$ cat config.mk
export PLATFORM = asap7
export DESIGN_NAME = xxx_req_ctrl
export DESIGN_NICKNAME = d
export VERILOG_FILES = /design/src/rtl/xxx_req_ctrl.sv
export SDC_FILE = /design/constraint.sdc
export NUM_CORES = 1
export LEC_CHECK = 0
export ABC_AREA = 1
export BUFFER_PORTS_ARGS = -buffer_cell BUFx4_ASAP7_75t_R
export CAP_MARGIN = 20
export CORE_UTILIZATION = 56
export CORNER = BC
export DETAILED_ROUTE_END_ITERATION = 16
export PLACE_DENSITY = 0.78
export REMOVE_ABC_BUFFERS = 1
export SYNTH_ARGS = -nofsm -noshare
export SYNTH_HDL_FRONTEND = slang
export SYNTH_SLANG_ARGS = --single-unit
$ cat constraint.sdc
# times in ps, capacitances in fF
create_clock -name clk_cg_i -period 220 [get_ports clk_cg_i]
set_input_delay 22 -clock clk_cg_i [delete_from_list [all_inputs] [get_ports clk_cg_i]]
set_output_delay 22 -clock clk_cg_i [all_outputs]
set_load 2 [all_outputs]
$ cat src/rtl/xxx_req_ctrl.sv
// Requesting end of the xxx enable/data-valid link: captures a frame from the producer, then drains it downstream.
// Optional capture timeout is built in when XXX_REQ_TIMEOUT_EN is defined.
module xxx_req_ctrl #(
  parameter int unsigned DATA_W  = 16,
  parameter int unsigned NUM_SMP = 8,
  parameter int unsigned GAP_CYC = 2,
  parameter int unsigned TMO_CYC = 64
) (
  input  logic              clk_cg_i,
  input  logic              rst_b_i,
  input  logic              start_i,
  output logic              xxx_en_o,
  input  logic              xxx_dt_valid_i,
  input  logic [DATA_W-1:0] xxx_dt_i,
  output logic [DATA_W-1:0] frm_dt_o,
  output logic              frm_valid_o,
  input  logic              frm_ready_i,
  output logic              frm_last_o,
  output logic              busy_o,
  output logic              tmo_o
);

  localparam int unsigned CW = $clog2(NUM_SMP);
  localparam int unsigned GW = $clog2(GAP_CYC + 2);
  localparam logic [CW-1:0] LAST_IDX = CW'(NUM_SMP - 1);

  if (NUM_SMP < 2 || TMO_CYC < 1) begin : g_param_chk
    $error("xxx_req_ctrl: NUM_SMP must be >= 2 and TMO_CYC >= 1");
  end

  typedef enum logic [2:0] {
    S_IDLE,
    S_REQ,
    S_CAPT,
    S_REL,
    S_DRAIN
  } state_t;

  state_t            state;
  logic [CW-1:0]     cnt;
  logic [CW-1:0]     rd;
  logic [CW-1:0]     rd_nxt;
  logic [GW-1:0]     gap_cnt;
  logic [DATA_W-1:0] smp_buf [NUM_SMP];
  logic              aborted;

`ifdef XXX_REQ_TIMEOUT_EN
  localparam int unsigned TW = $clog2(TMO_CYC + 1);
  logic [TW-1:0] tmo_cnt;
  logic          tmo_q;

  assign tmo_o   = tmo_q;
  assign aborted = tmo_q;
`else
  assign tmo_o   = 1'b0;
  assign aborted = 1'b0;
`endif

  assign rd_nxt = rd + 1'b1;

  always_ff @(posedge clk_cg_i or negedge rst_b_i) begin
    if (!rst_b_i) begin
      state       <= S_IDLE;
      cnt         <= '0;
      rd          <= '0;
      gap_cnt     <= '0;
      xxx_en_o    <= 1'b0;
      frm_valid_o <= 1'b0;
      frm_last_o  <= 1'b0;
      frm_dt_o    <= '0;
      busy_o      <= 1'b0;
      for (int unsigned i = 0; i < NUM_SMP; i++) smp_buf[i] <= '0;
`ifdef XXX_REQ_TIMEOUT_EN
      tmo_cnt     <= '0;
      tmo_q       <= 1'b0;
`endif
    end else begin
      case (state)
        S_IDLE: begin
          if (start_i) begin
            state    <= S_REQ;
            xxx_en_o <= 1'b1;
            busy_o   <= 1'b1;
            cnt      <= '0;
`ifdef XXX_REQ_TIMEOUT_EN
            tmo_q    <= 1'b0;
            tmo_cnt  <= '0;
`endif
          end
        end

        // REQ captures the first sample itself so CAPT always starts at index 1
        S_REQ, S_CAPT: begin
          if (xxx_dt_valid_i) begin
`ifdef XXX_REQ_TIMEOUT_EN
            tmo_cnt <= '0;
`endif
            if (state == S_REQ) begin
              smp_buf[0] <= xxx_dt_i;
              cnt        <= CW'(1);
              state      <= S_CAPT;
            end else begin
              smp_buf[cnt] <= xxx_dt_i;
              if (cnt == LAST_IDX) begin
                state    <= S_REL;
                xxx_en_o <= 1'b0;
                gap_cnt  <= '0;
              end else begin
                cnt <= cnt + 1'b1;
              end
            end
          end else begin
`ifdef XXX_REQ_TIMEOUT_EN
            if (tmo_cnt == TW'(TMO_CYC - 1)) begin
              tmo_q    <= 1'b1;
              state    <= S_REL;
              xxx_en_o <= 1'b0;
              gap_cnt  <= '0;
            end else begin
              tmo_cnt <= tmo_cnt + 1'b1;
            end
`endif
          end
        end

        S_REL: begin
          if (gap_cnt == GW'(GAP_CYC)) begin
            rd <= '0;
            if (aborted) begin
              state  <= S_IDLE;
              busy_o <= 1'b0;
            end else begin
              state       <= S_DRAIN;
              frm_valid_o <= 1'b1;
              frm_dt_o    <= smp_buf[0];
              frm_last_o  <= 1'b0;
            end
          end else begin
            gap_cnt <= gap_cnt + 1'b1;
          end
        end

        // frm_valid_o is always high here, so ready alone marks a transfer
        S_DRAIN: begin
          if (frm_ready_i) begin
            if (frm_last_o) begin
              state       <= S_IDLE;
              frm_valid_o <= 1'b0;
              frm_last_o  <= 1'b0;
              busy_o      <= 1'b0;
            end else begin
              rd         <= rd_nxt;
              frm_dt_o   <= smp_buf[rd_nxt];
              frm_last_o <= (rd_nxt == LAST_IDX);
            end
          end
        end

        default: state <= S_IDLE;
      endcase
    end
  end

endmodule

### Word-level counts from Yosys, hierarchy flattened

Cells that the tools add are included.

* register bits after elaboration: 159
* input port bits: 21
* output and inout bits: 21
* word-level logic and storage cells: 108

* add/subtract/negate cells: 3
* order comparisons: 3
* equality and inequality tests: 18
* multiplexer cells: 47
* bitwise gates (word level): 3
* reduce and logical (&&, ||, !) cells: 17

Operators by type and width (count)
* bitwise mux 128 bit: 1
* two-way mux 16 bit: 7
* binary-select mux 16 bit (select 3 bit): 1
* demux 16 bit (select 3 bit): 1
* two-way mux 3 bit: 14
* case mux 16 bit (2 select lines): 1
* != test 2 bit (second input constant): 9
* AND reduction 4 bit: 4
* case mux 3 bit (2 select lines): 2
* case mux 3 bit (4 select lines): 1
* two-way mux 1 bit: 10
* AND reduction 5 bit: 2
* equality test 3 bit (second input constant): 3
* >= comparator 4 bit (second input constant): 2
* two-way mux 2 bit: 4
* NOT 3 -> 4 bit: 2
* case mux 1 bit (2 select lines): 4
* nonzero test 2 bit: 4
* adder 3 x 1 -> 3 bit (second input constant): 2
* equality test 3 x 2 -> 1 bit (second input constant): 2
* != test 3 bit (second input constant): 2
* AND reduction 3 bit: 2
* AND reduction 6 bit: 1
* less-than comparator 4 x 1 -> 1 bit (second input constant): 1
* 9 further kinds: 9

### Logic depth before layout (Yosys ltp)

Gate-level depths: netlist of the first run.

* word-level depth: 8
* depth in mapped cells: 9
* mapped depth without buffers: 8

### Worst setup path before layout of the first run

No wires, ideal clock.

* path kind: register to register
* from: reg state[1]
* to: reg frm_dt_o[0]
* setup time: 14.9 ps
* arrival time: 205.4 ps
* data required time: 205.1 ps
* setup slack: -0.3 ps
* cell stages (with the launch flop): 9
* path buffers: 1
* clock period less this slack: 220.3 ps
* cell sequence: DFFASRHQNx1 -> NAND2x2 -> NOR2x2 -> NAND2x1 -> OAI21x1 -> INVx3 -> BUFx12f -> NAND2x2 -> NAND2x2

* cells in the longest elaborated chain, start to end: 3
* elaborated cells between the ends (all ways): 8
* classes of those cells: 5 x eq/ne; 1 x mux; 2 x reduce/logical

RTL lines
* start, declared: line 39 `state_t state;`
* start signal, assigned: line 63 `state <= S_IDLE;`
* start signal, assigned: line 81 `state <= S_REQ;`
* start signal, assigned: line 101 `state <= S_CAPT;`
* equality test 3 x 2 -> 1 bit / equality test 3 bit (equally long branches): line 78 `case (state)`
* != test 2 bit (no line) / nonzero test 2 bit (equally long branches)
* AND reduction 4 bit (no line)
* end signal, assigned: line 135 `frm_dt_o <= smp_buf[0];`
* end signal, assigned: line 153 `frm_dt_o <= smp_buf[rd_nxt];`
* end, declared: line 15 `output logic [DATA_W-1:0] frm_dt_o,`

Parallel ways exist; a longest one is shown, timed or not.
A chain may end at the register's enable or synchronous reset.

### Worst setup path after layout of the first run

* from: reg rd[0]
* to: reg frm_dt_o[1]

* cells in the longest elaborated chain, start to end: 8

RTL lines
* start, declared: line 41 `logic [CW-1:0] rd;`
* start signal, assigned: line 152 `rd <= rd_nxt;`
* adder 3 x 1 -> 3 bit: line 59 `assign rd_nxt = rd + 1'b1;`
* NOT 3 -> 4 bit (not written as such): line 153
* binary-select mux 16 bit (select 3 bit): line 153
* two-way mux 16 bit (not written as such) (2 in a row): line 153
* two-way mux 16 bit: line 146 `if (frm_last_o) begin`
* two-way mux 16 bit: line 145 `if (frm_ready_i) begin`
* case mux 16 bit (2 select lines): line 78

No other way between the ends. The select of a mux whose other input is x is not followed.

==> results of run 1 <==
report_power, final:
part | total (uW) | switching, uW | internal, uW | leakage (uW)
registers | 1580 | 143 | 1430 | 0.0176
clock network | 1050 | 461 | 586 | 0.00495
logic | 2040 | 1250 | 789 | 0.0649
metrics by stage:
stage	hold slack [ps]	setup slack (ps)	total power, uW	util [%]	setup TNS, ps
after floorplan	5.10	-267	3270	-	-6297
after global placement	37.5	7.45	3560	63.2	0
after detailed placement	37.4	4.66	3590	63.2	0
after CTS	0.266	2.31	4660	66.9	0
after global routing	0.344	0.778	4820	67.3	0
final	1.05	6.09	4660	67.3	0
flip-flops by register name, indices dropped and copies added (netlist names):
signal,cells
state,3
frm_dt_o,16
xxx_en_o,1
frm_valid_o,1
busy_o,1
cnt,3
frm_last_o,1
smp_buf,128
rd,3
gap_cnt,2
layout make-up:
type,count,area (sq um)
fill,1241,78.1
multi-input combinational,638,63.7
sequential,159,60.3
timing repair buffer,138,13.3
inverter,160,7.04
tie,160,7.00
clock buffer,21,4.30
tap,114,3.32
clock inverter,11,1.49
logic make-up after synthesis:
group | count (synthesis) | synth area share, %
AND/OR/NAND/NOR | 394 | 28.2
AO/OA/AOI/OAI | 243 | 18.6
buffers and inverters | 212 | 8.60
flip-flops | 159 | 44.4
other | 2 | 0.0645
XOR/XNOR | 1 | 0.118
worst max path at each step:
stage	startpoint	endpoint	cells past startpoint
2_1_floorplan	rd[0]	frm_dt_o[0]	6
5_1_grt	rd[0]	frm_dt_o[2]	6
3_5_place_dp	state[0]	smp_buf[25]	7
6_report	rd[0]	frm_dt_o[1]	6
4_1_cts	state[1]	smp_buf[16]	8
3_3_place_gp	state[0]	smp_buf[25]	7
what timing repair did:
action / 4_1_cts / 5_1_grt
setup endpoints to repair: 3 / 37
resized for setup: 0 / 4
endpoints found under the hold margin: 97 / 8
cloned: 0 / 0
hold buffers: 41 / 6
setup buffers: 2 / 2
metal layers:
metal	up-vias	global-route usage [%]
M6	0	0
M7	-	0
M5	0	2.18
M2	5134	26.4
M4	49	1.90
M3	614	23.1
M1	3476	-
cell usage after synthesis, drive strengths merged:
master | number | area, sq um
NAND2 | 212 | 20.2
INV | 160 | 7.04
DFFASRHQN | 159 | 60.3
NOR2 | 147 | 13.2
AO21 | 102 | 8.92
OAI21 | 66 | 7.70
BUF | 52 | 4.62
AOI21 | 44 | 5.13
OA21 | 23 | 2.35
NAND3 | 21 | 3.37
OAI22 | 8 | 1.17
AND2 | 5 | 0.437
AND3 | 3 | 0.262
OR2 | 3 | 0.262
NOR3 | 2 | 0.321
OR5 | 1 | 0.117
TIEHI | 1 | 0.0437
TIELO | 1 | 0.0437
XOR2 | 1 | 0.160
tightest hold or removal path: stages:
cell and delay [ps]:
BUFx2 10, BUFx4 17, NAND2x1 7, NAND2x1 14, NAND2x1 7
==> results by group, run 1 <==
Placement
  – Placed cell count: 1,318
  – Placed Area: 151 sq um
  – RePlAce Congestion: approximately 0.58
  – DP HPWL: around 1.9 mm
  – Port Buffer Count: 40

Critical path
  – WP data required: 268 ps
  – Worst setup EP type: register
  – Critical path class: reg2reg
  – Worst R2R Setup Slack: between 6 and 7 ps
  – CP cell instances: AND2x2, INVx1, OA21x2, AOI21x1, OAI21x1, NAND2x2
  – Reg2Reg Launch Point: rd[0]
  – FF-to-FF path depth: 6
  – Worst-path fanout max: 10
  – Reg2reg end: frm_dt_o[1]
  – WP buf/inv: 1
  – CP max stage cell: DFFASRHQNx1
  – Worst Path Arrival: around 260 ps
  – Crit-path max cell delay: 58 ps
  – Setup crit start kind: register
  – CP delay by family, top: flip-flops

Cells and area
  – Final cell count without fillers: 1,401
  – Commonest non-fill, non-tap cell in the layout: NAND2x1
  – Post-layout instance area: ~160 sq um
  – Area delta synth->final: 18.2%
  – Commonest non-fill, non-tap cells in the layout: NAND2x1 (183), DFFASRHQNx1 (159), TIEHIx1 (159), INVx1 (158), NOR2x1 (140)
  – # diodes: 0
  – # nets final: 1,295
  – Fraction of layout cells with a size suffix above 1: a little under a fifth

STA
  – Peak Freq: 4.67 GHz
  – Crit share post-route: 97.2%
  – Final hold vios: 0
  – # setup viols final: 0
  – Final min period: 214 ps
  – Final slew viol count: 0
  – Clk_skew: 4.94 ps
  – Max transition margin: 48.0%
  – RSZ-0062 raised after global routing: no
  – Worst-Margin Slew: 166 ps

Detailed routing
  – WL final: 2.64 mm
  – Vias/cell: 6.62
  – WL M3: 1.39 mm
  – Routed wl M4: between 200 and 300 microns
  – Uppermost routed layer: M5
  – Post-route DRC violation count: 0
  – DR iter-0 viols: 210
  – Pre-Repair DR Iteration Count: 4
  – WL M2: around 910 microns
  – DR vias: slightly above 9,000
  – Mean routed wirelength per cell: 1.88 microns
  – DRT antenna net count: 0

Global routing
  – GR Overflow Total: 0
  – First-pass GRT wire length: 4.29 mm
  – Largest net degree at the start of global routing: 44
  – Vias in the first global route: 8,500
  – All-layer global routing usage: 11.0%

Die
  – Initial core utilization: 56.9%
  – Die W: 17.6 microns
  – Core area: ~240 sq um
  – Ports: 42
  – Chip height: 17.6 microns
  – Die area: 308 sq um
  – FP Rows: between 50 and 60

Run
  – Max cap viols: 0

Pwr
  – Peak VDD IR: 8.97 mV
  – Leakage: 0.0875 uW
  – PwrDens: 29,100 mW/mm^2

Yosys
  – Mapped cell area: 136 sq um
  – Synth Area per Inst: 0.134 sq um
  – Count of state elements after synthesis: between 150 and 200
  – Mapped Cells: 1,011
  – Synthesis Warnings: 1
  – Sequential fraction of the synthesis area: 44.4%
  – Synth cell types: 27

Run status
  – Run status: finished, final reports clean

Clocking
  – Clock Tree Root: BUFx4
  – Clk pin slew, worst setup/hold paths: 15 ps
  – Sink Count: 159
  – H-tree levels: 4
  – Max Buffers Root-to-Sink: 2
  – CTS tree: built
  – Total CTS buffers: 17
  – Worst-skew pair later-pin latency: 64 ps

Hold path
  – Min-Delay Startpoint: frm_ready_i
  – Cell depth of the worst min-delay path: 5
  – Min-Delay Endpoint: state[2]
  – Hold Path Class: in2reg
Power figures use the tool's default switching activity.
==> run 2, diff against run 1 <==
--- a/config.mk
+++ b/config.mk
@@ -5,13 +5,14 @@
 export SDC_FILE = /design/constraint.sdc
 export NUM_CORES = 1
 export LEC_CHECK = 0
-export ABC_AREA = 1
 export BUFFER_PORTS_ARGS = -buffer_cell BUFx4_ASAP7_75t_R
 export CAP_MARGIN = 20
 export CORE_UTILIZATION = 56
 export CORNER = BC
+export CTS_CLUSTER_DIAMETER = 50
 export DETAILED_ROUTE_END_ITERATION = 16
-export PLACE_DENSITY = 0.78
+export GPL_TIMING_DRIVEN = 1
+export PLACE_DENSITY = 0.79
 export REMOVE_ABC_BUFFERS = 1
 export SYNTH_ARGS = -nofsm -noshare
 export SYNTH_HDL_FRONTEND = slang
==> run 2 against run 1 <==
  * Die area is 8.7% lower
  * Final cell count is 15% lower
  * Cell area is 11% lower
  * Worst setup slack better by 0.55 ps
  * Routed wire length is 4.6% lower
  * Flip-flop and latch count stayed put
  * Area after synthesis is 9.8% lower
  * Register-to-register slack hardly changed
  * Total power is 23% higher
  * Sequential share of layout area is 4.6 points higher
  * Via count is 7.3% lower
  * Clock power is 6% lower
  * Largest power group unchanged
==> results by group, run 2 <==
Die
  – Die W: 16.8 microns (-4.5%)
  – Die area: 282 sq um (-8.7%)
  – Core area: 215 sq um (-9.9%)
  – Chip height: 16.8 microns (-4.5%)
  – FP Rows: 54 (-5.3%)
  – Initial core utilization: 56.9% (about the same)
  – Ports: 42 (unchanged)

Yosys
  – Post-synth top cells: DFFASRHQNx1 (159), NAND2x1 (119), AO21x1 (89), OA21x2 (87), NOR2x1 (67)
  – Mapped Cells: 841 (-17%)
  – Synth top area cells: DFFASRHQNx1 (49%), NAND2x1 (8.5%), OA21x2 (7.3%)
  – Share of the synthesized area in the top cell type: 49.3% (+4.8 points)
  – Primary FF master, synth: DFFASRHQNx1
  – Synth cell types: 34 (+26%)
  – Sequential fraction of the synthesis area: 49.3% (+4.8 points)
  – Synth Area per Inst: 0.146 sq um (+8.4%)
  – Count of state elements after synthesis: 159 (unchanged)
  – Synth area leader: DFFASRHQNx1
  – Ys async rst share: 100% (unchanged)
  – Most numerous cell in the Yosys netlist: DFFASRHQNx1
  – Mapped cell area: 122 sq um (-9.8%)
  – Synthesis Warnings: 1 (unchanged)

Detailed routing
  – DR iter-0 viols: 251 (+20%)
  – Pre-Repair DR Iteration Count: 4 (unchanged)
  – WL M3: 1.25 mm (-9.7%)
  – WL M2: 891 microns (-2.5%)
  – DRT antenna net count: 0 (unchanged)
  – Vias/cell: 7.24 (+9.4%)
  – Routed wl M4: 339 microns (+16%)
  – Post-route DRC violation count: 0 (unchanged)
  – WL final: 2.52 mm (-4.6%)
  – Mean routed wirelength per cell: 2.12 microns (+13%)
  – DR vias: 8,597 (-7.3%)

Clocking
  – Total CTS buffers: 17 (unchanged)
  – Worst-skew pair later-pin latency: 64 ps (about the same)
  – H-tree levels: 4 (unchanged)
  – Max Buffers Root-to-Sink: 2 (unchanged)
  – Clock Tree Root: BUFx4
  – Post-CTS sizing: 0 (unchanged)
  – CTS tree: built
  – Sink Count: 159 (unchanged)
  – Clk pin slew, worst setup/hold paths: 12 ps (-3 ps)

Cells and area
  – Fraction of layout cells with a size suffix above 1: 29.7% (+11 points)
  – Commonest non-fill, non-tap cells in the layout: DFFASRHQNx1 (159), TIEHIx1 (159), NAND2x1 (119), AO21x1 (89), OA21x2 (87)
  – Area delta synth->final: 16.7%
  – Post-layout instance area: 143 sq um (-11%)
  – # diodes: 0 (unchanged)
  – Biggest regs: smp_buf x128, frm_dt_o x16
  – Biggest register: smp_buf
  – # nets final: 1,091 (-16%)
  – Largest register FFs: 128 (unchanged)

Critical path
  – Worst setup EP type: register
  – WP data required: 265 ps (-3 ps)
  – Crit-path max cell delay: 39 ps (-20 ps)
  – CP cell instances: BUFx3, INVx4, AND5x2, BUFx6f, OR2x2, AND5x1, AO21x1
  – Worst Path Arrival: 259 ps (-4 ps)
  – FF-to-FF path depth: 7 (+1)
  – Reg2reg end: frm_last_o
  – Worst-path fanout max: 25 (+15)
  – Critical path class: reg2reg
  – Setup crit start kind: register
  – CP delay by family, top: simple AND/OR/NAND/NOR gates
  – Worst R2R Setup Slack: 7 ps (about the same)
  – Reg2Reg Launch Point: state[1]
  – CP max stage cell: DFFASRHQNx1
  – WP buf/inv: 3 (+2)

Global routing
  – Largest net degree at the start of global routing: 43 (-2.3%)
  – GR Overflow Total: 0 (unchanged)
  – First-pass GRT wire length: 3.95 mm (-7.8%)
  – All-layer global routing usage: 11.0% (-0.016 points)
  – Vias in the first global route: 7,687 (-9.6%)

Pwr
  – Peak VDD IR: 11.2 mV (+25%)
  – Leakage: 0.0761 uW (-13%)
  – Total power: 5740 uW (+23%)
  – PwrDens: 40,200 mW/mm^2 (+38%)

STA
  – Peak Freq: 4.69 GHz (+0.26%)
  – Max transition margin: 60.9% (+13 points)
  – Worst-Margin Slew: 125 ps (-41.1 ps)
  – RSZ-0062 raised after global routing: no
  – # setup viols final: 0 (unchanged)
  – Crit share post-route: 97.0% (-0.25 points)
  – Final hold vios: 0 (unchanged)
  – Clk_skew: 5.89 ps (+0.949 ps)
  – Final slew viol count: 0 (unchanged)
  – Final min period: 213 ps (-0.546 ps)

Placement
  – RePlAce Congestion: 0.582 (+0.81%)
  – Placed Area: 135 sq um (-10%)
  – Port Buffer Count: 40 (unchanged)
  – DP HPWL: 1.59 mm (-15%)

Hold path
  – Hold Path Class: in2reg
  – Min-Delay Endpoint: busy_o
  – Min-Delay Startpoint: start_i
  – Cell depth of the worst min-delay path: 4 (-1)

Run
  – Max cap viols: 0 (unchanged)

Run status
  – Run status: finished, final reports clean
run 2: cell type report:
cell class | count | area (sq um)
inverter | 67 | 2.99
tap | 108 | 3.15
sequential | 159 | 60.3
timing repair buffer | 117 | 11.1
clock buffer | 24 | 4.56
tie | 160 | 7.00
clock inverter | 4 | 0.321
fill | 1095 | 72.1
multi-input combinational | 548 | 53.5
run 2: cell families after synthesis:
family	share of synthesized area [%]
AND/OR/NAND/NOR	20.4
AO/OA/AOI/OAI	23.0
flip-flops	49.3
buffers and inverters	6.98
XOR/XNOR	0.262
other	0.0715
run 2: what timing repair did:
| action | CTS | global route |
|---|---|---|
| setup buffers | 0 | 0 |
| hold buffers | 39 | 0 |
| endpoints found under the hold margin | 166 | 0 |
run 2: worst reg2reg max path, stage by stage (launching register included):
cell and delay, ps:
DFFASRHQNx1 39, BUFx3 23, INVx4 14, AND5x2 35, BUFx6f 23, OR2x2 23
AND5x1 29, AO21x1 13
run 2: per-layer routing:
layer  GRT usage (%)  part of all wire, %  vias to the layer above
M2              27.3                   35                     4801
M7                 0                    0                        -
M3              21.7                   50                      616
M1                 -                    -                     3136
M4              2.89                   13                       44
M5              2.02                  1.4                        0
M6                 0                    0                        0
run 2: stage by stage:
step                hold slack (ps)  util, %  TNS, ps  worst slack, ps  instances
global route                   2.37     66.4        0             3.17       1187
CTS                            3.70     66.4        0             10.8       1187
global placement               36.1     62.9        0             15.1       1120
finish                         4.90     66.4        0             6.64       1187
floorplan                      5.10        -    -6376             -191        934
detailed placement             33.3     62.9        0             14.4       1120
run 2: how the worst max path moves through the flow:
stage / from / end / slack, ps / depth (start not counted)
finish: state[1] / frm_last_o / 7 / 7
CTS: state[1] / frm_last_o / 11 / 7
global placement: state[1] / frm_last_o / 15 / 7
global route: state[0] / smp_buf[32] / 3 / 6
detailed placement: state[1] / frm_last_o / 14 / 7
floorplan: rd[0] / rd[1] / -191 / 4
run 2: power by group:
part           switching (uW)  internal (uW)
sequential                416           1860
clock                     402            582
combinational            1120           1360
==> run 3, diff against run 2 <==
==> config.mk (replaced) <==
export PLATFORM = asap7
export DESIGN_NAME = xxx_req_ctrl
export DESIGN_NICKNAME = d
export VERILOG_FILES = /design/src/rtl/xxx_req_ctrl.sv
export SDC_FILE = /design/constraint.sdc
export NUM_CORES = 1
export LEC_CHECK = 0
export CAP_MARGIN = 20
export CORE_MARGIN = 1
export CORE_UTILIZATION = 57
export CORNER = BC
export CTS_CLUSTER_DIAMETER = 50
export DETAILED_ROUTE_END_ITERATION = 16
export DONT_BUFFER_PORTS = 1
export GPL_TIMING_DRIVEN = 1
export PLACE_DENSITY = 0.78
export REMOVE_ABC_BUFFERS = 1
export SYNTH_ARGS = -nofsm -noshare
export SYNTH_HDL_FRONTEND = slang
export SYNTH_SLANG_ARGS = --single-unit
==> run 3 against run 2 <==
  * Register-to-register slack got worse by 5 ps
  * Critical endpoint is now frm_dt_o[14]
  * Sequential power about the same
  * Largest power group unchanged
  * Total power up 1.1%
  * Hold slack got worse by 17 ps
  * The flow now finishes with violations (negative hold slack)
  * Sequential share of layout area fell by 0.082 points
==> results by group, run 3 (same netlist as run 2, synthesis figures left out) <==
Run status
  – Run status: complete, but fails checks
  – Violated checks: negative hold slack

Pwr
  – Sequential Power Share: 39.2% (-0.4 points)
  – Leakage: 0.0755 uW (-0.74%)
  – PwrDens: 40,500 mW/mm^2 (+0.90%)
  – Gate power share: 43.3% (about the same)
  – Switching share of total power: 33.9% (+0.22 points)
  – Internal: 3830 uW (+0.75%)
  – NetSw: 1970 uW (+1.8%)
  – Peak VDD IR: 14.1 mV (+26%)
  – Clock network power share: 17.4% (+0.3 points)

STA
  – Worst-Margin Slew: 299 ps (+174 ps)
  – Hold slack final: -12.0 ps (-16.9 ps)
  – # setup viols final: 0 (unchanged)
  – Peak Freq: 4.58 GHz (-2.2%)
  – Final slew viol count: 0 (unchanged)
  – Final hold vios: 2 (+2)
  – RSZ-0062 raised after global routing: no
  – Max transition margin: 6.47% (-54 points)
  – Clk_skew: 4.87 ps (-1.02 ps)
  – Crit share post-route: 99.2% (+2.2 points)
  – PnR worst setup slack: 1.74 ps (-4.90 ps)
  – Final min period: 218 ps (+4.90 ps)

Critical path
  – FF-to-FF path depth: 6 (-1)
  – Reg2reg end: frm_dt_o[14]
  – Worst R2R Setup Slack: 2 ps (-5 ps)
  – Critical path class: reg2reg
  – Worst Path Arrival: 264 ps (+5 ps)
  – WP data required: 266 ps (about the same)
  – Worst setup EP type: register
  – Setup crit start kind: register
  – Reg2Reg Launch Point: rd[0]
  – Worst-path fanout max: 81 (+220%)

Detailed routing
  – Routed wl M4: 303 microns (-11%)
  – DR vias: 8,711 (+1.3%)
  – WL M3: 1.28 mm (+2.0%)
  – WL M2: 882 microns (-1.0%)
  – DR iter-0 viols: 296 (+18%)
  – DRT antenna net count: 0 (unchanged)
  – Post-route DRC violation count: 0 (unchanged)
  – Vias/cell: 7.27 (+0.31%)
  – WL final: 2.52 mm (about the same)
  – Mean routed wirelength per cell: 2.10 microns (-0.96%)
  – Pre-Repair DR Iteration Count: 4 (unchanged)

Cells and area
  – Final cell count without fillers: 1,199 (+1.0%)
  – # diodes: 0 (unchanged)
  – Fill cell total of the finished layout: 1,076 (-1.7%)
  – Largest register FFs: 128 (unchanged)
  – Biggest regs: smp_buf x128, frm_dt_o x16
  – Fraction of layout cells with a size suffix above 1: 30.6% (+0.90 points)
  – Area delta synth->final: 16.9%
  – Biggest register: smp_buf
  – Commonest non-fill, non-tap cells in the layout: DFFASRHQNx1 (159), TIEHIx1 (159), NAND2x1 (119), BUFx2 (92), AO21x1 (89)
  – # nets final: 1,103 (+1.1%)

Clocking
  – Clock Tree Root: BUFx4
  – Worst-skew pair later-pin latency: 63 ps (about the same)
  – Max Buffers Root-to-Sink: 2 (unchanged)
  – CTS tree: built
  – Sink Count: 159 (unchanged)
  – H-tree levels: 4 (unchanged)
  – Clk pin slew, worst setup/hold paths: 12 ps (about the same)
  – Total CTS buffers: 17 (unchanged)

Die
  – Die area: 277 sq um (-1.5%)
  – Chip height: 16.7 microns (-0.77%)
  – Core area: 209 sq um (-2.9%)
  – Die W: 16.7 microns (-0.77%)
  – FP Rows: 53 (-1.9%)
  – Ports: 42 (unchanged)
  – Initial core utilization: 58.7% (+1.7 points)

Global routing
  – All-layer global routing usage: 11.1% (+0.13 points)
  – Largest net degree at the start of global routing: 152 (+250%)
  – First-pass GRT wire length: 4.00 mm (+1.1%)
  – Vias in the first global route: 7,927 (+3.1%)
  – GR Overflow Total: 0 (unchanged)

Placement
  – DP HPWL: 1.56 mm (-1.4%)
  – RePlAce Congestion: 0.569 (-2.1%)
  – Place WS: 16.5 ps (+2.07 ps)
  – Placed cell count: 1,073 (-4.2%)
  – Port Buffer Count: 0 (-100%)

Run
  – Max cap viols: 0 (unchanged)

Hold path
  – Hold Path Class: in2async
==> run 3: cell types whose count changed in the layout (fill, tap and decap cells not counted) <==
cell / delta
INVx3: +1
BUFx3: +1
BUFx4: -40
BUFx2: +51
INVx4: +1
BUFx12: +1
BUFx12f: +1
INVx5: +1
BUFx24: +1
BUFx6f: -4
==> run 3: routing by layer <==
metal  vias to the layer above  global-route usage [%]  share of wire, %
M4                          60                    1.67                12
M3                         658                    22.7                51
M6                           0                       0                 0
M2                        4831                    27.3                35
M7                           -                       0                 0
M5                           0                    2.61               2.2
M1                        3162                       -                 -
==> run 3: final cells by class <==
class | count | area (sq um) | area share (%)
timing repair buffer | 129 | 11.2 | 7.79
tie | 160 | 7.00 | 4.89
multi-input combinational | 548 | 53.5 | 37.4
clock buffer | 23 | 4.55 | 3.18
tap | 106 | 3.09 | 2.16
sequential | 159 | 60.3 | 42.1
clock inverter | 7 | 0.583 | 0.408
inverter | 67 | 2.99 | 2.09
==> run 3: power by group through the flow <==
stage                     clock network (uW)  registers (uW)  logic (uW)
after floorplan                            0            2320        1980
after global placement                     0            2290        2300
after detailed placement                   0            2290        2330
after CTS                               1020            2270        2470
after global routing                    1050            2300        2620
final                                   1010            2270        2510
==> run 3: worst max path at each step <==
stage                   from      endpoint  slack, ps  cells past startpoint
floorplan              rd[0]         rd[1]       -191                      4
global placement    state[1]    frm_last_o         18                      6
detailed placement  state[1]    frm_last_o         17                      6
CTS                 state[1]    frm_last_o          4                      7
global route        state[0]    frm_last_o       0.06                      7
finish                 rd[0]  frm_dt_o[14]          2                      6
==> run 3: worst max-delay path, stage by stage (launching register included) <==
cell and delay (ps):
DFFASRHQNx1 53, BUFx24 32, NAND2x1 24, OA211x2 23, NOR2x1 9, AO221x1 22
AOI21x1 9
==> run 3: metrics by stage <==
step                utilization, %  hold WS (ps)  TNS [ps]  total power [uW]  cell area [sq um]
global placement              62.6          13.1         0              4590                131
detailed placement            62.6          13.0         0              4620                131
global route                  68.6          2.16         0              5970                143
CTS                           68.4          2.20         0              5760                143
finish                        68.6         -12.0         0              5800                143
floorplan                        -          5.10     -6376              4300                124
==> run 3: what timing repair did <==
| item | in CTS | in global routing |
|---|---|---|
| setup endpoints to repair | 0 | 6 |
| hold endpoints to repair | 297 | 0 |
| hold buffers | 92 | 0 |
| setup buffers | 0 | 4 |
